**src/rtl/spi_reg_bank.sv**
```systemverilog
`default_nettype none
// ============================================================================
// spi_reg_bank : control/status register map behind the SPI slave (VNA DSP)
// Revision     : 1.0
// ============================================================================
module spi_reg_bank #(
   parameter int                    ADDR_WIDTH = 7,
   parameter int                    DATA_WIDTH = 24,
   parameter int                    NUM_CFG    = 12,
   parameter logic [DATA_WIDTH-1:0] ID_VALUE   = 24'h564E41
) (
   input  logic                          clk,
   input  logic                          rst,
   input  logic [ADDR_WIDTH-1:0]         addr,
   input  logic                          addr_ready,
   input  logic                          rw,
   input  logic [DATA_WIDTH-1:0]         wr_data,
   input  logic                          wr_valid,
   output logic [DATA_WIDTH-1:0]         rd_data,
   input  logic [7:0]                    status_set,
   output logic                          ctrl_enable,
   output logic                          start_pulse,
   output logic                          wr_strobe,
   output logic [ADDR_WIDTH-1:0]         wr_addr,
   output logic [NUM_CFG*DATA_WIDTH-1:0] cfg_flat,
   output logic [7:0]                    bad_addr_count
);

   localparam logic [ADDR_WIDTH-1:0] C_A_ID      = ADDR_WIDTH'(0);
   localparam logic [ADDR_WIDTH-1:0] C_A_CTRL    = ADDR_WIDTH'(1);
   localparam logic [ADDR_WIDTH-1:0] C_A_STATUS  = ADDR_WIDTH'(2);
   localparam logic [ADDR_WIDTH-1:0] C_A_SCRATCH = ADDR_WIDTH'(3);

   typedef enum logic [1:0] {S_IDLE, S_ADDR, S_DATA, S_DONE} state_t;

   state_t                          state_q, state_d;
   logic                            ar_q, wv_q, arm_q, arm_d;
   logic [ADDR_WIDTH-1:0]           addr_q, addr_d;
   logic                            rw_q, rw_d;
   logic [DATA_WIDTH-1:0]           rd_data_q, rd_data_d;
   logic [DATA_WIDTH-1:0]           ctrl_q, ctrl_d;
   logic [DATA_WIDTH-1:0]           scratch_q, scratch_d;
   logic [7:0]                      sticky_q, sticky_d;
   logic [7:0]                      bad_cnt_q, bad_cnt_d;
   logic [NUM_CFG*DATA_WIDTH-1:0]   cfg_q, cfg_d;
   logic                            wr_strobe_q, wr_strobe_d;
   logic                            start_q, start_d;
   logic [ADDR_WIDTH-1:0]           wr_addr_q, wr_addr_d;

   logic                            w_ar_rise, w_wv_rise, w_commit;
   logic [7:0]                      w_clr;
   logic [DATA_WIDTH-1:0]           w_rd_sel;

   function automatic logic is_mapped(input logic [ADDR_WIDTH-1:0] a);
      return 32'(a) < 32'(4 + NUM_CFG);
   endfunction

   // arm_q blocks a level left high across reset from looking like a new frame
   assign w_ar_rise = addr_ready & ~ar_q & arm_q;
   assign w_wv_rise = wr_valid & ~wv_q;
   assign arm_d     = arm_q | ~addr_ready;

   always_comb begin
      w_rd_sel = '0;
      if (addr == C_A_ID)      w_rd_sel = ID_VALUE;
      if (addr == C_A_CTRL)    w_rd_sel = ctrl_q;
      if (addr == C_A_STATUS)  w_rd_sel = {{(DATA_WIDTH-16){1'b0}}, bad_cnt_q, sticky_q};
      if (addr == C_A_SCRATCH) w_rd_sel = scratch_q;
      for (int k = 0; k < NUM_CFG; k++) begin
         if (addr == ADDR_WIDTH'(4 + k)) w_rd_sel = cfg_q[k*DATA_WIDTH +: DATA_WIDTH];
      end
   end

   always_comb begin
      state_d     = state_q;
      addr_d      = addr_q;
      rw_d        = rw_q;
      rd_data_d   = rd_data_q;
      bad_cnt_d   = bad_cnt_q;
      ctrl_d      = ctrl_q;
      scratch_d   = scratch_q;
      cfg_d       = cfg_q;
      wr_addr_d   = wr_addr_q;
      w_clr       = '0;
      w_commit    = 1'b0;

      case (state_q)
         S_IDLE: begin
            if (w_ar_rise) begin
               addr_d    = addr;
               rw_d      = rw;
               rd_data_d = w_rd_sel;
               if (!is_mapped(addr) && bad_cnt_q != 8'hFF) bad_cnt_d = bad_cnt_q + 8'd1;
               state_d   = S_ADDR;
            end
         end
         S_ADDR: begin
            if (!addr_ready)    state_d = S_IDLE;
            else if (w_wv_rise) state_d = S_DATA;
         end
         S_DATA: begin
            w_commit = !rw_q && is_mapped(addr_q);
            state_d  = S_DONE;
         end
         default: begin
            if (!addr_ready) state_d = S_IDLE;
         end
      endcase

      if (w_commit) begin
         wr_addr_d = addr_q;
         if (addr_q == C_A_CTRL)    ctrl_d    = {wr_data[DATA_WIDTH-1:2], 1'b0, wr_data[0]};
         if (addr_q == C_A_STATUS)  w_clr     = wr_data[7:0];
         if (addr_q == C_A_SCRATCH) scratch_d = wr_data;
         for (int k = 0; k < NUM_CFG; k++) begin
            if (addr_q == ADDR_WIDTH'(4 + k)) cfg_d[k*DATA_WIDTH +: DATA_WIDTH] = wr_data;
         end
      end

      wr_strobe_d = w_commit;
      start_d     = w_commit && (addr_q == C_A_CTRL) && wr_data[1];
      // set wins over a simultaneous write-1-clear
      sticky_d    = (sticky_q & ~w_clr) | status_set;
   end

   always_ff @(posedge clk) begin
      if (rst) begin
         state_q     <= S_IDLE;
         ar_q        <= 1'b0;
         wv_q        <= 1'b0;
         arm_q       <= 1'b0;
         addr_q      <= '0;
         rw_q        <= 1'b0;
         rd_data_q   <= '0;
         ctrl_q      <= '0;
         scratch_q   <= '0;
         sticky_q    <= '0;
         bad_cnt_q   <= '0;
         cfg_q       <= '0;
         wr_strobe_q <= 1'b0;
         start_q     <= 1'b0;
         wr_addr_q   <= '0;
      end else begin
         state_q     <= state_d;
         ar_q        <= addr_ready;
         wv_q        <= wr_valid;
         arm_q       <= arm_d;
         addr_q      <= addr_d;
         rw_q        <= rw_d;
         rd_data_q   <= rd_data_d;
         ctrl_q      <= ctrl_d;
         scratch_q   <= scratch_d;
         sticky_q    <= sticky_d;
         bad_cnt_q   <= bad_cnt_d;
         cfg_q       <= cfg_d;
         wr_strobe_q <= wr_strobe_d;
         start_q     <= start_d;
         wr_addr_q   <= wr_addr_d;
      end
   end

   assign rd_data        = rd_data_q;
   assign ctrl_enable    = ctrl_q[0];
   assign start_pulse    = start_q;
   assign wr_strobe      = wr_strobe_q;
   assign wr_addr        = wr_addr_q;
   assign cfg_flat       = cfg_q;
   assign bad_addr_count = bad_cnt_q;

endmodule
`default_nettype wire

```
**config.mk**
```make
export PLATFORM = asap7
export DESIGN_NAME = spi_reg_bank
export DESIGN_NICKNAME = d
export VERILOG_FILES = /design/src/rtl/spi_reg_bank.sv
export SDC_FILE = /design/constraint.sdc
export NUM_CORES = 1
export LEC_CHECK = 0
export ABC_AREA = 1
export ABC_CLOCK_PERIOD_IN_PS = 290
export BUFFER_PORTS_ARGS = -buffer_cell BUFx2_ASAP7_75t_R
export CAP_MARGIN = 20
export CORE_ASPECT_RATIO = 0.9
export CORE_MARGIN = 1
export CORE_UTILIZATION = 55
export CORNER = BC
export DETAILED_ROUTE_END_ITERATION = 7
export MAX_ROUTING_LAYER = M5
export PLACE_DENSITY_LB_ADDON = 0.25
export SLEW_MARGIN = 25
export SYNTH_ARGS = -nofsm -noshare
export SYNTH_HDL_FRONTEND = slang
export SYNTH_SLANG_ARGS = --single-unit
```
**constraint.sdc**
```tcl
# times in ps, capacitances in fF
create_clock -name clk -period 290 [get_ports clk]
set_clock_uncertainty 10 [all_clocks]
set_input_delay 29 -clock clk [delete_from_list [all_inputs] [get_ports clk]]
set_output_delay 29 -clock clk [all_outputs]
set_load 5 [all_outputs]
```
==> impl_metrics.toml <==
[logic_synthesis]
yosysUniqueCellTypes = 29
yosys-top-cells-count = "NAND2x1, INVx1, DFFHQNx1, OA211x2, BUFx2"
ys_ff_latch = 397
syn_area_um2 = 292.4
async_flop_share = 0
synth_cells = 2372
avgSynthCellArea_um2 = 0.1233
synth.area.top_cells = "DFFHQNx1, NAND2x1, OA211x2"
synth_nets = 2416
yosys_most_used_dff = "DFFHQNx1"
synth_seq_area_share = 0.3960
yosys.area.top_type = "DFFHQNx1"
synth_top_area_frac = 0.3960
synth_most_common_cell = "NAND2x1"
synth_warnings = 1

[clock_tree]
cts_setup_buffers = 0
h-tree-depth = 1
cts_resized = 0
cts_buffers = 21
cts_num_sinks = 397
insertion_delay_ps = 71
clock_tree.buffer_depth = 3
cts-root-buf = "BUFx8"
hold_buffers = 120
cts_tree = "built"
path_clk_slew_ps = 24

[cells_and_area]
final_cell_count_no_fill = 2939
fin_util = 0.6360
syn_to_final_growth_pct = 13.93
diodes = 0
drive_gt1_frac = 0.3714
final_design_area_no_fill_um2 = 333.1
nets = 2810

[timing]
setup_viol = 0
finalCritPeriodShare = 0.9563
setup_slack_ps = 12.66
fin_setup_tns_ps = 0
rsz0062_at_grt = "no"
slew_violations = 0
slew_headroom = 0.3563
layout_min_cycle_time_ps = 277.3
holdWs_ps = -1.705
worst_slew_pin_slew_ps = 206.0
max_freq_ghz = 3.606
hold_viol = 1

[global_route]
grt_pass1_vias = 20450
grt.total_usage = 0.1971
grt_overflow = 0
grt_pass1_wl_um = 11940
grt_start_max_net_pins = 116

[place]
pre_cts_slack_ps = 20.37
dp.final_hpwl_um = 5848
io_buffers = 373
dp.cells = 2780
place_area_um2 = 316.0
gp_congestion = 0.6659

[die]
die-height_um = 23.87
design.core.area_um2 = 523.7
initial_core_util = 0.5583
die_w_um = 26.30
die_area_um2 = 627.9
rows = 80
io_pins = 374

[status]
status = "finished with violations"
violations = "hold timing"

[route]
top_layer = "M5"
wl_m4_um = 951
drc = 0
drtIter0Drc = 559
vias_per_cell = 7.807
drt-m2-wl_um = 2841
avgRoutedWirePerCell_um = 2.760
firstDrtPassIters = 4
wl_m3_um = 3985
vias = 22940
wl_um = 8111
ant_nets = 0

[critical_path]
crit_fanout = 30
rr_endpoint = "cfg_flat[247]"
crit_arrival_ps = 329
crit_path_end_kind = "flop"
critPathLaunchType = "flop"
required_ps = 342
r2r-start = "addr_q[4]"
reg2reg_depth = 8
path_class = "reg2reg"
reg2reg_slack_ps = 13

[power]
peakVddDrop_uv = 7110
power.internal_w = 0.002939
p_clk_frac = 0.384
p_sw_frac = 0.2388
powerDensity_nw_per_um2 = 11590
power_frac_seq = 0.542
p_sw_w = 0.0009220
power_frac_comb = 0.074
power_leakage_nw = 229.5

[min_path]
min_from = "wr_data[15]"
hp-class = "in2reg"
hold_end = "ctrl_q[15]"
hold_depth = 4

[flow_run]
drv_cap = 0
-- kinds of logic after synthesis --
logic type             count (synthesis)  synth area share
DFF                                  397            0.3960
AOI/OAI and AO/OA                    650            0.2473
and+or+nand+nor                      726            0.2442
buffers and inverters                599            0.1125
-- placed cells by master (no fill, tap or decap), drive strengths merged --
cell,count
BUF,588
OA211,312
AND4,25
AND3,49
OR4,1
OAI21,49
INV,418
NAND2,466
NOR3,16
AOI21,119
AND2,18
NAND3,72
AO21,76
DFFHQN,397
NOR2,79
OA21,92
AOI22,2
-- power by group through the flow --
stage | clock [W] | combinational [W] | sequential [W]
2_1_floorplan | 0 | 0.000195 | 0.00216
3_3_place_gp | 0 | 0.000241 | 0.00216
3_5_place_dp | 0 | 0.000242 | 0.00216
4_1_cts | 0.00148 | 0.000281 | 0.00210
5_1_grt | 0.00154 | 0.000295 | 0.00209
6_report | 0.00148 | 0.000286 | 0.00209
-- critical path: stages (launching register included) --
cell      delay [ps]
DFFHQNx1          43
AND3x1            30
AND3x1            45
NAND2x1           18
NOR2x1            23
NAND2x1           13
BUFx3             31
NAND2x1           17
OA211x2           21
-- layout make-up --
class | instances | area (um2)
fillers | 2751 | 190.6
multi-input cells | 1376 | 143.7
flip-flops and latches | 397 | 115.8
repair buffers | 554 | 42.46
inverters | 416 | 18.33
clock buffers | 34 | 7.990
well taps | 160 | 4.666
clock inverters | 2 | 0.1750
-- layer usage --
metal	vias to the layer above	track usage
M2	12420	0.3473
M1	8467	-
M7	-	-
M3	1764	0.3170
M4	294	0.03581
M6	0	-
M5	0	0.03434
-- sequential cells by signal, indices dropped and copies added (netlist names) --
name,cells
start_pulse,1
bad_addr_count,8
wr_strobe,1
arm_q,1
wv_q,1
wr_addr,7
ar_q,1
addr_q,7
sticky_q,8
cfg_flat,288
rw_q,1
state_q,2
scratch_q,24
rd_data,24
ctrl_q,23
-- how the worst max path moves through the flow --
stage | start | to | slack [ps] | depth (start not counted)
6_report | addr_q[4] | cfg_flat[247] | 13 | 8
5_1_grt | addr_q[6] | cfg_flat[244] | 8 | 8
4_1_cts | addr_q[6] | cfg_flat[241] | 24 | 8
3_5_place_dp | addr_q[6] | cfg_flat[245] | 20 | 8
3_3_place_gp | addr_q[6] | cfg_flat[246] | 26 | 8
2_1_floorplan | addr_q[6] | cfg_flat[10] | 56 | 8
-- stage by stage --
step	hold slack, ps	total power [W]
after global routing	0.02199	0.003924
after detailed placement	26.22	0.002406
after global placement	26.20	0.002405
final	-1.705	0.003861
after floorplan	20.38	0.002356
after CTS	0.02465	0.003859
No activity file was read; power rests on OpenSTA's default activity.
